**config.mk**
```make
export PLATFORM = ihp-sg13g2
export DESIGN_NAME = sub_seq_scheduler
export DESIGN_NICKNAME = d
export VERILOG_FILES = /design/src/rtl/sub_seq_scheduler_pkg.sv /design/src/rtl/sub_seq_scheduler_rr_pick.sv /design/src/rtl/sub_seq_scheduler.sv
export SDC_FILE = /design/constraint.sdc
export NUM_CORES = 1
export LEC_CHECK = 0
export BUFFER_PORTS_ARGS = -buffer_cell sg13g2_buf_4
export CORE_MARGIN = 24
export CORE_UTILIZATION = 36
export DETAILED_ROUTE_END_ITERATION = 10
export SLEW_MARGIN = 10
export SYNTH_ARGS = -nofsm -noshare
export SYNTH_HDL_FRONTEND = slang
export SYNTH_SLANG_ARGS = --single-unit
```
**constraint.sdc**
```tcl
create_clock -name clk -period 2.95 [get_ports clk]
set_input_delay 0.1475 -clock clk [delete_from_list [all_inputs] [get_ports clk]]
set_output_delay 0.1475 -clock clk [all_outputs]
set_load 0.01 [all_outputs]
```
**src/rtl/sub_seq_scheduler_pkg.sv**
```systemverilog
// Shared types and helpers for the sub-sequence scheduler.
package sub_seq_scheduler_pkg;

   // Run-issue FSM states.
   typedef enum logic [1:0] {
      StIdle,
      StIssue,
      StWait
   } state_e;

   // Width of a descriptor write word {en, period, cnt, addr}.
   function automatic int unsigned cfg_data_wd(input int unsigned nl_addr_wd,
                                               input int unsigned period_wd);
      return 1 + period_wd + 2 * nl_addr_wd;
   endfunction

   // Bit offsets of each descriptor field inside the write word (addr in LSBs).
   function automatic int unsigned cfg_cnt_lsb(input int unsigned nl_addr_wd);
      return nl_addr_wd;
   endfunction

   function automatic int unsigned cfg_period_lsb(input int unsigned nl_addr_wd);
      return 2 * nl_addr_wd;
   endfunction

   function automatic int unsigned cfg_en_bit(input int unsigned nl_addr_wd,
                                              input int unsigned period_wd);
      return 2 * nl_addr_wd + period_wd;
   endfunction

endpackage

```
**src/rtl/sub_seq_scheduler_rr_pick.sv**
```systemverilog
// Round-robin first-set finder: lowest set bit at or above ptr, else lowest set bit overall.
module sub_seq_scheduler_rr_pick #(
   parameter int unsigned NUM_SLOTS = 8,
   parameter int unsigned SLOT_WD   = 3
) (
   input  logic [NUM_SLOTS-1:0] pending,
   input  logic [SLOT_WD-1:0]   ptr,
   output logic [SLOT_WD-1:0]   idx,
   output logic                 valid
);

   logic [SLOT_WD-1:0] hi_idx;
   logic [SLOT_WD-1:0] lo_idx;
   logic               hi_valid;
   logic               lo_valid;

   // Two scans: one restricted to slots at/after the pointer, one unrestricted for the wrap.
   always_comb begin
      hi_idx   = '0;
      lo_idx   = '0;
      hi_valid = 1'b0;
      lo_valid = 1'b0;
      for (int j = 0; j < NUM_SLOTS; j++) begin
         if (!hi_valid && pending[j] && (SLOT_WD'(j) >= ptr)) begin
            hi_valid = 1'b1;
            hi_idx   = SLOT_WD'(j);
         end
         if (!lo_valid && pending[j]) begin
            lo_valid = 1'b1;
            lo_idx   = SLOT_WD'(j);
         end
      end
      valid = hi_valid | lo_valid;
      idx   = hi_valid ? hi_idx : lo_idx;
   end

endmodule

```
**src/rtl/sub_seq_scheduler.sv**
```systemverilog
// Periodic sub-sequence scheduler: descriptor table, per-slot tick countdowns, and a
// one-at-a-time run-issue FSM feeding the Sequencer.
module sub_seq_scheduler
   import sub_seq_scheduler_pkg::*;
#(
   parameter int unsigned NL_ADDR_WD    = 9,
   parameter int unsigned NUM_SLOTS     = 8,
   parameter int unsigned SLOT_WD       = 3,
   parameter int unsigned PERIOD_WD     = 16,
   parameter int unsigned TIMEOUT_TICKS = 1000
) (
   input  logic                                            clk,
   input  logic                                            reset,
   input  logic                                            enable,
   input  logic                                            sys_tmr_strb,
   input  logic                                            cfg_wr_strb,
   input  logic [SLOT_WD-1:0]                              cfg_wr_idx,
   input  logic [cfg_data_wd(NL_ADDR_WD, PERIOD_WD)-1:0]   cfg_wr_data,
   input  logic                                            host_req_strb,
   input  logic [SLOT_WD-1:0]                              host_req_idx,
   input  logic                                            sub_seq_done,
   output logic                                            sub_seq_strb,
   output logic [NL_ADDR_WD-1:0]                           sub_seq_addr,
   output logic [NL_ADDR_WD-1:0]                           sub_seq_cnt,
   output logic                                            busy,
   output logic [SLOT_WD-1:0]                              active_idx,
   output logic                                            overrun_strb,
   output logic                                            timeout_strb,
   output logic [SLOT_WD-1:0]                              err_idx
);

   localparam int unsigned TMO_WD = $clog2(TIMEOUT_TICKS + 1);

   // Field order matches the write word, so a write is a plain cast.
   typedef struct packed {
      logic                  en;
      logic [PERIOD_WD-1:0]  period;
      logic [NL_ADDR_WD-1:0] cnt;
      logic [NL_ADDR_WD-1:0] addr;
   } slot_t;

   slot_t                 slot_q  [NUM_SLOTS];
   slot_t                 slot_d  [NUM_SLOTS];
   logic [PERIOD_WD-1:0]  cdown_q [NUM_SLOTS];
   logic [PERIOD_WD-1:0]  cdown_d [NUM_SLOTS];
   slot_t                 cfg_slot;

   logic [NUM_SLOTS-1:0]  pend_q, pend_d;
   logic [NUM_SLOTS-1:0]  due_vec, host_vec, wr_vec, clr_vec;
   logic [NUM_SLOTS-1:0]  ovr_tick, ovr_host;

   state_e                state_q, state_d;
   logic [SLOT_WD-1:0]    ptr_q, ptr_d;
   logic [SLOT_WD-1:0]    act_q, act_d;
   logic [SLOT_WD-1:0]    err_q, err_d;
   logic [SLOT_WD-1:0]    pick_idx, ovr_idx;
   logic                  pick_valid, sel_go, tick_en;
   logic                  ovr_d, ovr_q, tmo_strb_d, tmo_strb_q;
   logic [NL_ADDR_WD-1:0] addr_q, addr_d, cnt_q, cnt_d;
   logic [TMO_WD-1:0]     tmo_q, tmo_d;

   assign cfg_slot = slot_t'(cfg_wr_data);
   assign tick_en  = sys_tmr_strb & enable;
   assign clr_vec  = sel_go ? (NUM_SLOTS'(1) << pick_idx) : '0;

   sub_seq_scheduler_rr_pick #(
      .NUM_SLOTS (NUM_SLOTS),
      .SLOT_WD   (SLOT_WD)
   ) u_rr_pick (
      .pending (pend_q),
      .ptr     (ptr_q),
      .idx     (pick_idx),
      .valid   (pick_valid)
   );

   // Per-slot event decode: timer due, accepted host request, config write hit.
   always_comb begin
      due_vec  = '0;
      host_vec = '0;
      wr_vec   = '0;
      for (int i = 0; i < NUM_SLOTS; i++) begin
         due_vec[i]  = tick_en && slot_q[i].en && (slot_q[i].period != '0) &&
                       (cdown_q[i] == PERIOD_WD'(1));
         host_vec[i] = host_req_strb && (host_req_idx == SLOT_WD'(i)) && slot_q[i].en;
         wr_vec[i]   = cfg_wr_strb && (cfg_wr_idx == SLOT_WD'(i));
      end
   end

   // Table, countdown and pending update; a new due/request beats the issue-time clear.
   always_comb begin
      pend_d   = pend_q;
      ovr_tick = '0;
      ovr_host = '0;
      for (int i = 0; i < NUM_SLOTS; i++) begin
         slot_d[i]  = slot_q[i];
         cdown_d[i] = cdown_q[i];
         if (wr_vec[i]) begin
            slot_d[i]  = cfg_slot;
            cdown_d[i] = cfg_slot.period;
            pend_d[i]  = 1'b0;
         end else begin
            if (tick_en && slot_q[i].en && (slot_q[i].period != '0)) begin
               cdown_d[i] = due_vec[i] ? slot_q[i].period : cdown_q[i] - 1'b1;
            end
            ovr_tick[i] = due_vec[i] && pend_q[i] && !clr_vec[i];
            ovr_host[i] = host_vec[i] && pend_q[i] && !clr_vec[i];
            if (due_vec[i] || host_vec[i]) begin
               pend_d[i] = 1'b1;
            end else if (clr_vec[i]) begin
               pend_d[i] = 1'b0;
            end
         end
      end
   end

   // Overrun report: lowest tick-sourced slot first, host request only if no tick overrun.
   always_comb begin
      ovr_d   = 1'b0;
      ovr_idx = host_req_idx;
      for (int i = NUM_SLOTS - 1; i >= 0; i--) begin
         if (ovr_tick[i]) begin
            ovr_d   = 1'b1;
            ovr_idx = SLOT_WD'(i);
         end
      end
      if (!ovr_d && (|ovr_host)) begin
         ovr_d = 1'b1;
      end
   end

   // Error index; a timeout owns it if both strobes fire together.
   always_comb begin
      err_d = err_q;
      if (tmo_strb_d) begin
         err_d = act_q;
      end else if (ovr_d) begin
         err_d = ovr_idx;
      end
   end

   // Issue FSM next state; run descriptor is latched on the IDLE->ISSUE edge.
   always_comb begin
      state_d    = state_q;
      ptr_d      = ptr_q;
      act_d      = act_q;
      addr_d     = addr_q;
      cnt_d      = cnt_q;
      tmo_d      = tmo_q;
      tmo_strb_d = 1'b0;
      sel_go     = 1'b0;
      unique case (state_q)
         StIdle: begin
            if (enable && pick_valid) begin
               sel_go = 1'b1;
               // Zero-length runs are dropped without touching the Sequencer.
               if (slot_q[pick_idx].cnt != '0) begin
                  state_d = StIssue;
                  act_d   = pick_idx;
                  addr_d  = slot_q[pick_idx].addr;
                  cnt_d   = slot_q[pick_idx].cnt;
                  ptr_d   = (pick_idx == SLOT_WD'(NUM_SLOTS - 1)) ? '0 : pick_idx + 1'b1;
               end
            end
         end
         StIssue: begin
            tmo_d   = '0;
            state_d = StWait;
         end
         StWait: begin
            if (sub_seq_done) begin
               state_d = StIdle;
            end else if (sys_tmr_strb) begin
               if (tmo_q == TMO_WD'(TIMEOUT_TICKS - 1)) begin
                  tmo_strb_d = 1'b1;
                  state_d    = StIdle;
               end else begin
                  tmo_d = tmo_q + 1'b1;
               end
            end
         end
         default: state_d = StIdle;
      endcase
   end

   // State registers with synchronous reset.
   always_ff @(posedge clk) begin
      if (reset) begin
         for (int i = 0; i < NUM_SLOTS; i++) begin
            slot_q[i]  <= '0;
            cdown_q[i] <= '0;
         end
         pend_q     <= '0;
         state_q    <= StIdle;
         ptr_q      <= '0;
         act_q      <= '0;
         err_q      <= '0;
         addr_q     <= '0;
         cnt_q      <= '0;
         tmo_q      <= '0;
         ovr_q      <= 1'b0;
         tmo_strb_q <= 1'b0;
      end else begin
         slot_q     <= slot_d;
         cdown_q    <= cdown_d;
         pend_q     <= pend_d;
         state_q    <= state_d;
         ptr_q      <= ptr_d;
         act_q      <= act_d;
         err_q      <= err_d;
         addr_q     <= addr_d;
         cnt_q      <= cnt_d;
         tmo_q      <= tmo_d;
         ovr_q      <= ovr_d;
         tmo_strb_q <= tmo_strb_d;
      end
   end

   assign sub_seq_strb = (state_q == StIssue);
   assign busy         = (state_q != StIdle);
   assign sub_seq_addr = addr_q;
   assign sub_seq_cnt  = cnt_q;
   assign active_idx   = act_q;
   assign overrun_strb = ovr_q;
   assign timeout_strb = tmo_strb_q;
   assign err_idx      = err_q;

endmodule

```
[Yosys cells after proc, flatten, opt, wreduce, memory -nomap -nowiden]
Cells that the tools add are included.
Operators by class
  add/subtract/negate cells: 10
  magnitude comparators: 8
  eq/ne operators: 33
  shifts and indexed selects: 1
  multiplexer cells: 127
  bitwise operators: 3
  reductions and logical operators: 177
Operators by type and width (number)
  16-bit two-way mux: 24
  16-bit by 1-bit equality test with 1-bit output, second input constant: 8
  16-bit nonzero test: 8
  16-bit by 1-bit subtractor with 16-bit output, second input constant: 8
  35-bit binary-select mux with 3-bit select: 1
  1-bit logical AND: 103
  3-bit two-way mux: 22
  1-bit two-way mux: 65
  2-bit nonzero test: 19
  18-bit two-way mux: 2
  10-bit two-way mux: 3
  3-bit equality test, second input constant: 9
  1-bit logical NOT: 23
  10-bit case mux with 2 select lines: 1
  2-bit OR reduction: 8
  2-bit two-way mux: 7
  3-bit by 2-bit equality test with 1-bit output, second input constant: 4
  10-bit by 1-bit adder with 10-bit output, second input constant: 1
  10-bit equality test, second input constant: 1
  2-bit != test, second input constant: 5
  3-bit greater-or-equal comparator, first input constant: 3
  9-bit nonzero test: 1
  1-bit logical OR: 8
  8-bit two-way mux: 1
  18 further kinds: 24
Storage, ports and cells
  register bits after elaboration: 457
  input bits: 48
  output and inout port bits: 28
  logic and storage cells: 416

[Longest topological paths before layout]
Gate-level depths: netlist of the first run.
  word-level depth: 51
  gate-level depth with buffers: 18
  depth with buffers taken out: 10

[Cells and area by module]
From an unflattened synthesis of the first run, not the netlist that was laid out.
Second synthesis, totals
  cells, all modules: 2929
  area, all modules: 45395.3 um^2
By module, submodules not included
  sub_seq_scheduler: instances 1, cells an instance 2886, area an instance 44994.3 um^2, sequential area each 22387.9 um^2
  sub_seq_scheduler_rr_pick: instances 1, cells an instance 43, area an instance 401.0 um^2, sequential area each 0.0 um^2

[Worst setup path after synthesis of the first run]
OpenSTA, ideal clock, no wires.
  path type: register -> register
  start point: reg ptr_q[1]
  end point: reg state_q[0]
  library setup time: 117 ps
  data arrival time: 2025 ps
  required time: 2833 ps
  slack: 807 ps
  cell stages (with the launch flop): 18
  buffers on the path: 7
  clock period less this slack: 2143 ps
  cells stage by stage: dfrbpq_1 buf_16 nand2_2 a21o_1 buf_4 a221oi_1 buf_2 and2_1 buf_8 nor2_2 buf_8 mux4_1 a221oi_1 and4_1 buf_8 nand3_1 buf_8 and2_1
Between the ends
  word-level cells in the longest chain between the ends: 38
  elaborated cells on any way between the ends: 54
  classes of those cells: 7 x order compare; 2 x eq/ne; 19 x mux; 2 x bitwise; 24 x reduce/logical
Ends and longest elaborated chain
  from (decl): line sub_seq_scheduler.sv:53  | logic [SLOT_WD-1:0] ptr_q, ptr_d;
  from (signal assigned): line sub_seq_scheduler.sv:207  | ptr_q <= ptr_d;
  1-bit by 3-bit greater-or-equal comparator with 1-bit output: line sub_seq_scheduler_rr_pick.sv:24  | if (!hi_valid && pending[j] && (SLOT_WD'(j) >= ptr)) begin
  1-bit logical AND: line sub_seq_scheduler_rr_pick.sv:24
  1-bit two-way mux: line sub_seq_scheduler_rr_pick.sv:24
  1-bit logical NOT: line sub_seq_scheduler_rr_pick.sv:24
  1-bit logical AND (2 in series): line sub_seq_scheduler_rr_pick.sv:24
  1-bit two-way mux: line sub_seq_scheduler_rr_pick.sv:24
  1-bit logical NOT: line sub_seq_scheduler_rr_pick.sv:24
  1-bit logical AND (2 in series): line sub_seq_scheduler_rr_pick.sv:24
  [19 not listed]
  3-bit two-way mux or 1-bit two-way mux (tied branches): line sub_seq_scheduler_rr_pick.sv:24
  3-bit two-way mux: line sub_seq_scheduler_rr_pick.sv:34  | idx = hi_valid ? hi_idx : lo_idx;
  3-bit inverter with 4-bit output (not written as such): line sub_seq_scheduler.sv:156  | if (slot_q[pick_idx].cnt != '0) begin
  35-bit binary-select mux with 3-bit select: line sub_seq_scheduler.sv:156
  18-bit two-way mux (not written as such) (2 in series): line sub_seq_scheduler.sv:156
  9-bit nonzero test: line sub_seq_scheduler.sv:156
  2-bit != test (no line)
  4-bit AND reduction (no line) (*)
  to (signal assigned): line sub_seq_scheduler.sv:193  | state_q <= StIdle;
  to (signal assigned): line sub_seq_scheduler.sv:206  | state_q <= state_d;
  to (decl): line sub_seq_scheduler.sv:52  | state_e state_q, state_d;
Every way passes the cells marked *; elsewhere a longest branch is shown, timed or not. The select of a mux whose other input is x is not followed.
A chain may end at the register's enable or synchronous reset.

[Final worst setup path of the first run]
  start point: reg ptr_q[0]
  end point: reg addr_q[5] (netlist: sub_seq_addr[5])
Between the ends
  word-level cells in the longest chain between the ends: 37
  elaborated cells on any way between the ends: 52
  classes of those cells: 7 x order compare; 19 x mux; 2 x bitwise; 24 x reduce/logical
Ends and longest elaborated chain
  1-bit by 3-bit greater-or-equal comparator with 1-bit output: line sub_seq_scheduler_rr_pick.sv:24
  1-bit logical AND: line sub_seq_scheduler_rr_pick.sv:24
  1-bit two-way mux: line sub_seq_scheduler_rr_pick.sv:24
  1-bit logical NOT: line sub_seq_scheduler_rr_pick.sv:24
  1-bit logical AND (2 in series): line sub_seq_scheduler_rr_pick.sv:24
  1-bit two-way mux: line sub_seq_scheduler_rr_pick.sv:24
  1-bit logical NOT: line sub_seq_scheduler_rr_pick.sv:24
  1-bit logical AND (2 in series): line sub_seq_scheduler_rr_pick.sv:24
  [18 not listed]
  1-bit logical AND: line sub_seq_scheduler_rr_pick.sv:24
  3-bit two-way mux or 1-bit two-way mux (tied branches): line sub_seq_scheduler_rr_pick.sv:24
  3-bit two-way mux: line sub_seq_scheduler_rr_pick.sv:34
  3-bit inverter with 4-bit output (not written as such): line sub_seq_scheduler.sv:156, sub_seq_scheduler.sv:159
  35-bit binary-select mux with 3-bit select: line sub_seq_scheduler.sv:156, sub_seq_scheduler.sv:159
  18-bit two-way mux (not written as such) (2 in series): line sub_seq_scheduler.sv:156
  9-bit nonzero test: line sub_seq_scheduler.sv:156
  3-bit AND reduction (no line)
  to (signal assigned): line sub_seq_scheduler.sv:210  | addr_q <= addr_d;
  to (decl): line sub_seq_scheduler.sv:59  | logic [NL_ADDR_WD-1:0] addr_q, addr_d, cnt_q, cnt_d;
Parallel ways exist; a longest one is shown, timed or not. The select of a mux whose other input is x is not followed.

==> metrics.yaml, run 1 <==
place:
  post-dp-hpwl_um: 85100
  gp_congestion: 0.480
  placed_cell_area_sq_um: 50500
  dpl.cell_count: 3623
  pre_cts_slack_ns: 0.173
  numPortBuffers: 75
synth:
  ys_ff_latch: 457
  synth-xor-area-share: 0.00400
  muxShareOfSynthArea: 0.0270
  yosys.cell_types.count: 38
  synth_warnings: 1
  synth_comb_area_leader: "simple AND/OR/NAND/NOR gates"
  postSynthAreaPerCell_sq_um: 14.8
  seq_area_frac_synth: 0.474
  netlist_instances: 3180
  synthSimpleGateAreaFrac: 0.258
  synth_area_sq_um: 47200
  synth_compound_gate_area_share: 0.163
  synth_ff_type: "dfrbpq_1"
grt:
  grt_pass1_vias: 23400
  grt_first_pass_wirelength_um: 169000
  grt_overflow: 0
  grt_usage: 0.0857
  grt_start_max_net_pins: 17
  antenna_found_initial: 0
pwr:
  ir_drop_uv: 18900
  p_total_mw: 15.5
  power.density_nw_per_um2: 283
  leakage_nw: 4940
setup_path:
  cp-start-kind: "flip-flop"
  r2r.worst_path.cells: 16
  crit_required_ns: 3.16
  cp.arrival_ns: 2.94
  criticalPathCategory: "flip-flop to flip-flop"
  cp-end-kind: "flip-flop"
  cp_max_fo: 8
final_layout:
  fill_cells: 8034
  drive_gt1_frac: 0.0502
  fin_cells: 3745
  area_growth_pct: 16.2
  antenna_cells: 0
  final_nets: 3787
  regArea_sq_um: 22400
  design_area_sq_um: 54900
  multi_input_area_sq_um: 21300
hold_path:
  hold_path_class: "input port to flip-flop"
  hold_depth: 3
floorplanning:
  rows: 95
  ios: 76
  dieHeight_um: 410
  initial_core_util: 0.363
  nWellTaps: 0
  die_w_um: 410
  coreArea_sq_um: 130000
  die-area_sq_um: 168000
clocking:
  cts_made_buffers: 75
  ctsLongestPathBuffers: 3
  clock_latency_ns: 0.34
  cts_sinks: 457
  clock-root-buffer: "buf_16"
  cts_max_level: 4
  clk_pin_slew_worst_paths_ns: 0.03
  cts_tree: "done"
detailed_routing:
  via_per_inst: 6.29
  firstDrtPassIters: 5
  wire_per_inst_um: 29.7
  ant_nets: 0
  drt_wl_total_um: 111000
  drtIter0Drc: 1534
  drc: 0
  dr_total_vias: 23600
sta:
  fin_hold_ws_ns: 0.0762
  min_period_ns: 2.73
  worst_slew_pin_slew_ns: 0.551
  setup_viol_count_final: 0
  clock_skew_ns: 0.0200
  drv_fanout: 1
  drv_slew: 0
  fin_ws_ns: 0.221
  post-route-period-util: 0.925
  maxSlewHeadroom: 0.780
  hold_viol_final: 0
  fmax_mhz: 366
flow_run:
  cap_violations: 0
outcome:
  failed_checks: "max-fanout violations"
  status: "finished with violations"
==> cells in the final DEF, fill, tap and decap left out, types with 54 or more instances in the layout <==
master | Yosys | final
nor4_1 | 65 | 64
nor2b_1 | 56 | 56
nand3_1 | 117 | 117
buf_1 | 323 | 283
tiehi | 1 | 457
buf_4 | 18 | 76
a221oi_1 | 54 | 54
nand2_1 | 689 | 688
buf_16 | 3 | 82
nor2_1 | 144 | 144
and2_1 | 102 | 102
nor3_1 | 83 | 83
o21ai_1 | 184 | 184
dfrbpq_1 | 457 | 457
a21oi_1 | 463 | 463
==> cell usage after synthesis (21+ instances only) <==
library cell  count  area [sq um]
nand3_1         117          1060
or2_1            31           281
a21o_1           38           483
and3_1           22           279
nor2b_1          56           508
buf_1           323          2340
a21oi_1         463          4200
nor3_1           83           753
inv_1            49           267
nand2_1         689          5000
nand2b_1         47           426
mux4_1           22           838
mux2_1           24           435
a221oi_1         54           784
nor2_1          144          1050
and2_1          102           925
nand4_1          42           457
a22oi_1          39           423
o21ai_1         184          1670
dfrbpq_1        457         22400
nor4_1           65           708
buf_2            21           191
==> what timing repair did <==
action	in CTS	in global routing
endpoints found under the setup margin	0	16
setup buffers	0	6
endpoints found under the hold margin	161	5
hold buffers	31	2
resized for setup	0	2
==> kinds of logic after synthesis <==
group / count (synthesis)
other cells: 1
flops: 457
mux: 46
buf+inv: 427
xor+xnor: 13
compound gates: 787
simple gates: 1449
==> area by class of cell <==
| cell class | count | area share |
|---|---|---|
| sequential | 457 | 0.408 |
| clock inverter | 1 | 0.0000992 |
| timing repair buffer | 403 | 0.0695 |
| tie | 457 | 0.0605 |
| clock buffer | 82 | 0.0678 |
| inverter | 50 | 0.00499 |
| multi-input combinational | 2295 | 0.389 |
==> worst max-delay path, stage by stage (launching register included) <==
cell	delay, ns
dfrbpq_1	0.20
buf_1	0.12
nand2b_1	0.11
a21oi_1	0.14
a221oi_1	0.07
buf_2	0.12
and2_1	0.13
buf_1	0.13
buf_1	0.16
o21ai_1	0.14
a21oi_1	0.09
nor4_1	0.33
and4_1	0.26
buf_1	0.18
buf_1	0.21
nand4_1	0.14
nand4_1	0.07
==> per-layer routing <==
metal   GRT usage  vias up  wire length [um]
Metal4    0.00160       15              4600
Metal3      0.138      679             49600
Metal5   0.000751        -               352
Metal2      0.210    10900             56500
Metal1          -    11900                 -
==> flip-flops by register name, summed over array words and instances (netlist names), 3 cells and up <==
| name | count |
|---|---|
| active_idx | 3 |
| cdown_q | 128 |
| err_idx | 3 |
| pend_q | 8 |
| ptr_q | 3 |
| slot_q | 280 |
| sub_seq_addr | 9 |
| sub_seq_cnt | 9 |
| tmo_q | 10 |
==> path summary, 6_finish.rpt <==
path                   start               to  slack (ns)
min reg2reg      slot_q[246]      slot_q[246]        0.30
max reg2reg         ptr_q[0]  sub_seq_addr[5]        0.22
min          cfg_wr_data[27]      slot_q[272]        0.08
max                 ptr_q[0]  sub_seq_addr[5]        0.22
==> metrics by stage <==
stage | TNS (ns) | util
final | 0 | 0.422
after global routing | -0.0129 | 0.422
after CTS | 0 | 0.421
after detailed placement | 0 | 0.389
after global placement | 0 | 0.389
after floorplan | 0 | -
==> where the power goes <==
part	total [mW]	switching [mW]	internal [mW]
sequential	8.62	0.0637	8.55
clock	6.04	2.00	4.04
combinational	0.868	0.564	0.303
Power figures use the tool's default switching activity.
==> inputs of run 2 (changes only) <==
- CORE_UTILIZATION: 36 -> 51
- PLACE_DENSITY: not set -> 0.69
==> run 2 against run 1 <==
Effect of this change: the flow still finishes with violations (max-fanout violations); critical path type unchanged; highest routed layer unchanged; global-route usage increased by 2.8 points; routed wire length shrank 1.4%; critical endpoint is now err_idx[2]; register-to-register slack worse by 0.08 ns; combinational power about the same; maximum frequency down 2.7%; sequential share of layout area about the same; via count increased by 2.6%; clock power is 0.7% lower.
==> metrics.yaml, run 2 (synthesized netlist as in run 1, its figures left out) <==
outcome:
  status: "finished with violations"  # unchanged
  failed_checks: "max-fanout violations"  # unchanged
sta:
  post-route-period-util: 0.951  # was 0.925
  setup_viol_count_final: 0  # unchanged
  fmax_mhz: 357  # was 366 MHz
  maxSlewHeadroom: 0.782  # was 0.780
  min_period_ns: 2.81  # was 2.73 ns
  clock_skew_ns: 0.0170  # was 0.0200 ns
  drv_slew: 0  # unchanged
  rsz0062_at_grt: "no"
  finalSetupTns_ns: 0  # unchanged
  drv_fanout: 1  # unchanged
  hold_viol_final: 0  # unchanged
  worst_slew_pin_slew_ns: 0.547  # was 0.551 ns
floorplanning:
  die_w_um: 352  # was 410 um
  die-area_sq_um: 124000  # was 168000 sq um
  rows: 79  # was 95
  nWellTaps: 0  # unchanged
  initial_core_util: 0.520  # was 0.363
  ios: 76  # unchanged
  dieHeight_um: 352  # was 410 um
  coreArea_sq_um: 90700  # was 130000 sq um
grt:
  antenna_found_initial: 0  # unchanged
  grt_pass1_vias: 23100  # was 23400
  grt_usage: 0.114  # was 0.0857
  grt_start_max_net_pins: 17  # unchanged
  grt_first_pass_wirelength_um: 165000  # was 169000 um
  grt_overflow: 0  # unchanged
detailed_routing:
  drtIter0Drc: 1563  # was 1534
  firstDrtPassIters: 5  # unchanged
  dr_total_vias: 24200  # was 23600
  drc: 0  # unchanged
  via_per_inst: 6.45  # was 6.29
  wl_metal4_um: 6260  # was 4600 um
  ant_nets: 0  # unchanged
  metal2Wirelength_um: 51700  # was 56500 um
  wire_per_inst_um: 29.2  # was 29.7 um
  dr_wl_metal3_um: 51400  # was 49600 um
  highest-signal-layer: "Metal5"  # unchanged
  drt_wl_total_um: 110000  # was 111000 um
setup_path:
  crit_top_cell: "a221oi_1"  # was buf_1
  criticalPathCategory: "flip-flop to flip-flop"  # unchanged
  rr_startpoint: "pend_q[0]"  # was ptr_q[0]
  cp-start-kind: "flip-flop"  # unchanged
  crit_slowest_cell: "a221oi_1"  # was nor4_1
  cp_max_fo: 7  # was 8
  max_stage_delay_ns: 0.44  # was 0.33 ns
  cp-end-kind: "flip-flop"  # unchanged
  path_cells: "buf_1 > nor4_2 > a221oi_1 > a221oi_1 > and2_1 > nand4_1 > and4_1 > nor4_1 > and4_1 > nand2_1 > a221oi_1"  # was buf_1 > nand2b_1 > a21oi_1 > a221oi_1 > buf_2 > and2_1 > buf_1 > buf_1 > o21ai_1 > a21oi_1 > nor4_1 > and4_1 > buf_1 > buf_1 > nand4_1 > nand4_1
  critPathLaunch: "pend_q[0]"  # was ptr_q[0]
  crit_required_ns: 3.15  # was 3.16 ns
  cp.arrival_ns: 3.00  # was 2.94 ns
place:
  numPortBuffers: 75  # unchanged
  post-dp-hpwl_um: 84000  # was 85100 um
  gp_congestion: 0.497  # was 0.480
final_layout:
  antenna_cells: 0  # unchanged
  largest_register: "slot_q"  # unchanged
  area_growth_pct: 16.1  # was 16.2%
  reg_top3: "slot_q: 280 flops, cdown_q: 128 flops, tmo_q: 10 flops"  # unchanged
  fill_cells: 4750  # was 8034
  final_nets: 3788  # was 3787
  final_common_cell: "nand2_1"  # unchanged
  largest_reg_flops: 280  # unchanged
  drive_gt1_frac: 0.0491  # was 0.0502
  final_cell_mix: "nand2_1, a21oi_1, dfrbpq_1, tiehi, buf_1"  # unchanged
hold_path:
  min_from: "cfg_wr_data[8]"  # was cfg_wr_data[27]
  hold_path_class: "input port to flip-flop"  # unchanged
clocking:
  cts_made_buffers: 75  # unchanged
  clk_pin_slew_worst_paths_ns: 0.03  # about the same
  clock_latency_ns: 0.34  # about the same
  cts_tree: "done"  # unchanged
  clock-root-buffer: "buf_16"  # unchanged
  ctsLongestPathBuffers: 3  # unchanged
  cts_sinks: 457  # unchanged
  cts_max_level: 4  # unchanged
pwr:
  p_total_mw: 15.5  # about the same
  leakage_nw: 2530  # was 4940 nW
  ir_drop_uv: 17100  # was 18900 uV
  power.density_nw_per_um2: 283  # about the same
flow_run:
  cap_violations: 0  # unchanged
[run 2: through the flow]
| step | util | setup WS (ns) | hold WS, ns | instance area (sq um) | cells |
|---|---|---|---|---|---|
| final | 0.604 | 0.145 | 0.0456 | 54800 | 3746 |
| after global routing | 0.604 | 0.0446 | 0.00662 | 54800 | 3746 |
| after CTS | 0.603 | 0.146 | 0.000658 | 54700 | 3736 |
| after detailed placement | 0.557 | 0.153 | 0.291 | 50500 | 3625 |
| after global placement | 0.557 | 0.352 | 0.289 | 50500 | 3625 |
| after floorplan | - | 0.807 | 0.266 | 50500 | 3636 |
[run 2: per-layer routing]
layer / up-vias / GRT usage
Metal2: 11200 / 0.266
Metal5: - / 0
Metal1: 11900 / -
Metal3: 1044 / 0.192
Metal4: 16 / 0.00407
[run 2: worst paths after layout]
check,depth (start not counted),slack [ns],to
worst max register to register,11,0.14,err_idx[2]
worst min-delay path,3,0.05,slot_q[78]
worst min register to register,2,0.30,slot_q[82]
worst max-delay path,11,0.14,err_idx[2]
[run 2: where the power goes]
group          total, mW  internal [mW]  switching (mW)
logic              0.870          0.303           0.567
registers           8.62           8.55          0.0657
clock network       6.00           4.03            1.96
[run 2: cell type report]
cell class,instances,area (sq um),area share
tie,457,3320,0.0605
sequential,457,22400,0.408
timing repair buffer,404,3780,0.0690
clock buffer,82,3720,0.0678
multi-input combinational,2295,21300,0.389
clock inverter,1,5.44,0.0000993
inverter,50,274,0.00500
[run 2: what timing repair did]
action	CTS	global route
setup buffers	0	6
hold buffers	28	4
setup endpoints to repair	0	15
hold endpoints to repair	95	4
gates resized for setup	0	1
[run 2: critical path, delay by kind of cell, from the launching register on]
family                 cells  cell delay [ns]
buffers and inverters      1             0.14
DFF                        1             0.22
and+or+nand+nor            7             1.59
AOI/OAI and AO/OA          3             0.71
==> inputs of run 3 (changes only) <==
- ABC_AREA: not set -> 1
- PLACE_DENSITY: 0.69 -> 0.7
==> run 3 against run 2 <==
Effect of this change: the run still ends with max-fanout violations unresolved; register-to-register slack improved by 0.09 ns; cell count is 0.16% higher; non-clock buffer count is 73 lower; synthesized area down 4.1%; routed wire length fell by 3.9%; critical path type unchanged; largest cell class unchanged.
==> metrics.yaml, run 3 <==
sta:
  clock_skew_ns: 0.0188  # was 0.0170 ns
  drv_fanout: 1  # unchanged
  setup_viol_count_final: 0  # unchanged
  min_period_ns: 2.71  # was 2.81 ns
  worst_slew_pin_slew_ns: 0.578  # was 0.547 ns
  hold_viol_final: 0  # unchanged
  maxSlewHeadroom: 0.769  # was 0.782
  fmax_mhz: 369  # was 357 MHz
  post-route-period-util: 0.919  # was 0.951
  finalSetupTns_ns: 0  # unchanged
  fin_ws_ns: 0.239  # was 0.145 ns
  rsz0062_at_grt: "no"  # unchanged
  drv_slew: 0  # unchanged
synth:
  postSynthAreaPerCell_sq_um: 14.4  # was 14.8 sq um
  synth_area_sq_um: 45300  # was 47200 sq um
  yosysTopAreaCell: "dfrbpq_1"  # unchanged
  synth_warnings: 1  # unchanged
  synth_ff_type: "dfrbpq_1"  # unchanged
  yosys.cell_types.count: 38  # unchanged
  ys_ff_latch: 457  # unchanged
  synthTopCellsByCount: "dfrbpq_1, a21oi_1, nand2_1, o21ai_1, inv_1"  # was nand2_1, a21oi_1, dfrbpq_1, buf_1, o21ai_1
  synth_top_area_frac: 0.494  # was 0.474
  netlist_instances: 3137  # was 3180
  yosysMostFrequentCell: "dfrbpq_1"  # was nand2_1
  synthTopCellsByArea: "dfrbpq_1, a21oi_1, o21ai_1, nand2_1, nor2_1"  # was dfrbpq_1, nand2_1, a21oi_1, buf_1, o21ai_1
  seq_area_frac_synth: 0.494  # was 0.474
setup_path:
  path_cells: "nand2_2 > nor2_1 > nor2_1 > a21oi_1 > nand3_1 > nand2_2 > buf_1 > nor2_2 > buf_1 > nand2_1 > nor2b_1 > nand2_1 > nand2_1 > nand2_1 > nor2b_1 > nand3_1 > nand2_2 > buf_1 > inv_4 > buf_1 > nor2_1 > nor2_1"  # was buf_1 > nor4_2 > a221oi_1 > a221oi_1 > and2_1 > nand4_1 > and4_1 > nor4_1 > and4_1 > nand2_1 > a221oi_1
  max_stage_delay_ns: 0.24  # was 0.44 ns
  path_delay_family: "simple AND/OR/NAND/NOR gates"  # unchanged
  crit_slowest_cell: "dfrbpq_1"  # was a221oi_1
  cp-start-kind: "flip-flop"  # unchanged
  cp.arrival_ns: 2.92  # was 3.00 ns
  cp_max_fo: 8  # was 7
  criticalPathCategory: "flip-flop to flip-flop"  # unchanged
  cp-end-kind: "flip-flop"  # unchanged
  crit_required_ns: 3.16  # was 3.15 ns
  worst-path-buf-inv: 5  # was 1
detailed_routing:
  dr_total_vias: 23700  # was 24200
  drtIter0Drc: 1554  # was 1563
  metal2Wirelength_um: 50300  # was 51700 um
  drc: 0  # unchanged
  via_per_inst: 6.31  # was 6.45
  drt_wl_total_um: 105000  # was 110000 um
  dr_wl_metal3_um: 49400  # was 51400 um
  ant_nets: 0  # unchanged
  firstDrtPassIters: 5  # unchanged
  wire_per_inst_um: 28.0  # was 29.2 um
  wl_metal4_um: 5340  # was 6260 um
place:
  gp_congestion: 0.513  # was 0.497
  dpl.cell_count: 3654  # was 3625
  post-dp-hpwl_um: 81000  # was 84000 um
  numPortBuffers: 75  # unchanged
  pre_cts_slack_ns: 0.234  # was 0.153 ns
clocking:
  cts_tree: "done"  # unchanged
  clock-root-buffer: "buf_16"  # unchanged
  clock_latency_ns: 0.34  # about the same
  cts_made_buffers: 75  # unchanged
  cts_sinks: 457  # unchanged
  clk_pin_slew_worst_paths_ns: 0.02  # was 0.03 ns
  ctsLongestPathBuffers: 3  # unchanged
  cts_resized: 0  # unchanged
  cts_max_level: 4  # unchanged
final_layout:
  area_growth_pct: 17.2  # was 16.1%
  largest_reg_flops: 280  # unchanged
  largest_register: "slot_q"  # unchanged
  reg_top3: "slot_q: 280 flops, cdown_q: 128 flops, tmo_q: 10 flops"  # unchanged
  fin_cells: 3752  # was 3746
  antenna_cells: 0  # unchanged
  final_cell_mix: "dfrbpq_1, tiehi, a21oi_1"  # was nand2_1, a21oi_1, dfrbpq_1, tiehi, buf_1
  final_nets: 3794  # was 3788
  drive_gt1_frac: 0.0592  # was 0.0491
grt:
  antenna_found_initial: 0  # unchanged
  grt_start_max_net_pins: 17  # unchanged
  grt_overflow: 0  # unchanged
  grt_first_pass_wirelength_um: 161000  # was 165000 um
  grt_usage: 0.113  # was 0.114
  grt_pass1_vias: 23200  # was 23100
pwr:
  leakage_nw: 2440  # was 2530 nW
  ir_drop_uv: 6280  # was 17100 uV
  power.density_nw_per_um2: 298  # was 283 nW/um^2
floorplanning:
  initial_core_util: 0.516  # was 0.520
  coreArea_sq_um: 87700  # was 90700 sq um
  die-area_sq_um: 120000  # was 124000 sq um
  rows: 78  # was 79
  die_w_um: 346  # was 352 um
  nWellTaps: 0  # unchanged
  dieHeight_um: 346  # was 352 um
  ios: 76  # unchanged
hold_path:
  hold_path_class: "input port to flip-flop"  # unchanged
flow_run:
  cap_violations: 0  # unchanged
outcome:
  status: "finished with violations"  # unchanged
  failed_checks: "max-fanout violations"  # unchanged
[run 3: layout make-up]
| class | instances | area, sq um |
|---|---|---|
| inverters | 338 | 1870 |
| flip-flops and latches | 457 | 22400 |
| fillers | 4687 | 34700 |
| clock buffers | 82 | 3720 |
| multi-input cells | 2086 | 18700 |
| repair buffers | 331 | 3080 |
| clock inverters | 1 | 5.44 |
| tie cells | 457 | 3320 |
[run 3: cell families (layout without fill, tap and decap cells)]
logic type | after synthesis | after routing | share of synthesized area
DFF | 457 | 457 | 0.494
xor gates and xnor gates | 41 | 41 | 0.0131
buffers and inverters | 593 | 752 | 0.0931
AOI/OAI and AO/OA | 907 | 907 | 0.192
other | 1 | 457 | 0.000160
and+or+nand+nor | 1138 | 1138 | 0.207
[run 3: where the power goes]
part           internal [mW]  switching (mW)
Sequential              8.63          0.0888
Clock                   4.03            1.96
Combinational          0.355           0.756
Total                   13.0            2.81
[run 3: stage by stage]
stage               power (mW)   util  area [sq um]  hold WS [ns]
floorplan                 9.54      -         48600         0.268
global placement          9.82  0.560         49100         0.293
detailed placement        9.84  0.560         49100         0.297
CTS                       15.8  0.603         52900       0.00107
global route              16.2  0.605         53100       0.00605
finish                    15.8  0.605         53100        0.0578
[run 3: worst min-delay path, cell delays in order]
cell	delay [ns]
buf_4	0.10
nand3_1	0.06
o21ai_1	0.04
[run 3: what timing repair did]
action | in CTS | in global routing
hold buffers | 8 | 6
endpoints found under the setup margin | 0 | 14
setup buffers | 0 | 1
endpoints found under the hold margin | 8 | 8
[run 3: worst paths after layout]
path	slack [ns]	startpoint	cells past startpoint	endpoint
setup / recovery	0.24	ptr_q[1]	22	sub_seq_cnt[6]
hold / removal	0.06	cfg_wr_data[20]	3	slot_q[160]
setup reg to reg	0.24	ptr_q[1]	22	sub_seq_cnt[6]
hold reg to reg	0.30	slot_q[201]	2	slot_q[201]
[run 3: layer usage]
metal | GRT usage | part of all wire | vias to the layer above
Metal1 | - | - | 11700
Metal2 | 0.265 | 0.48 | 11000
Metal3 | 0.191 | 0.47 | 949
Metal4 | 0.00178 | 0.051 | 17
Metal5 | 0 | 0.0017 | -
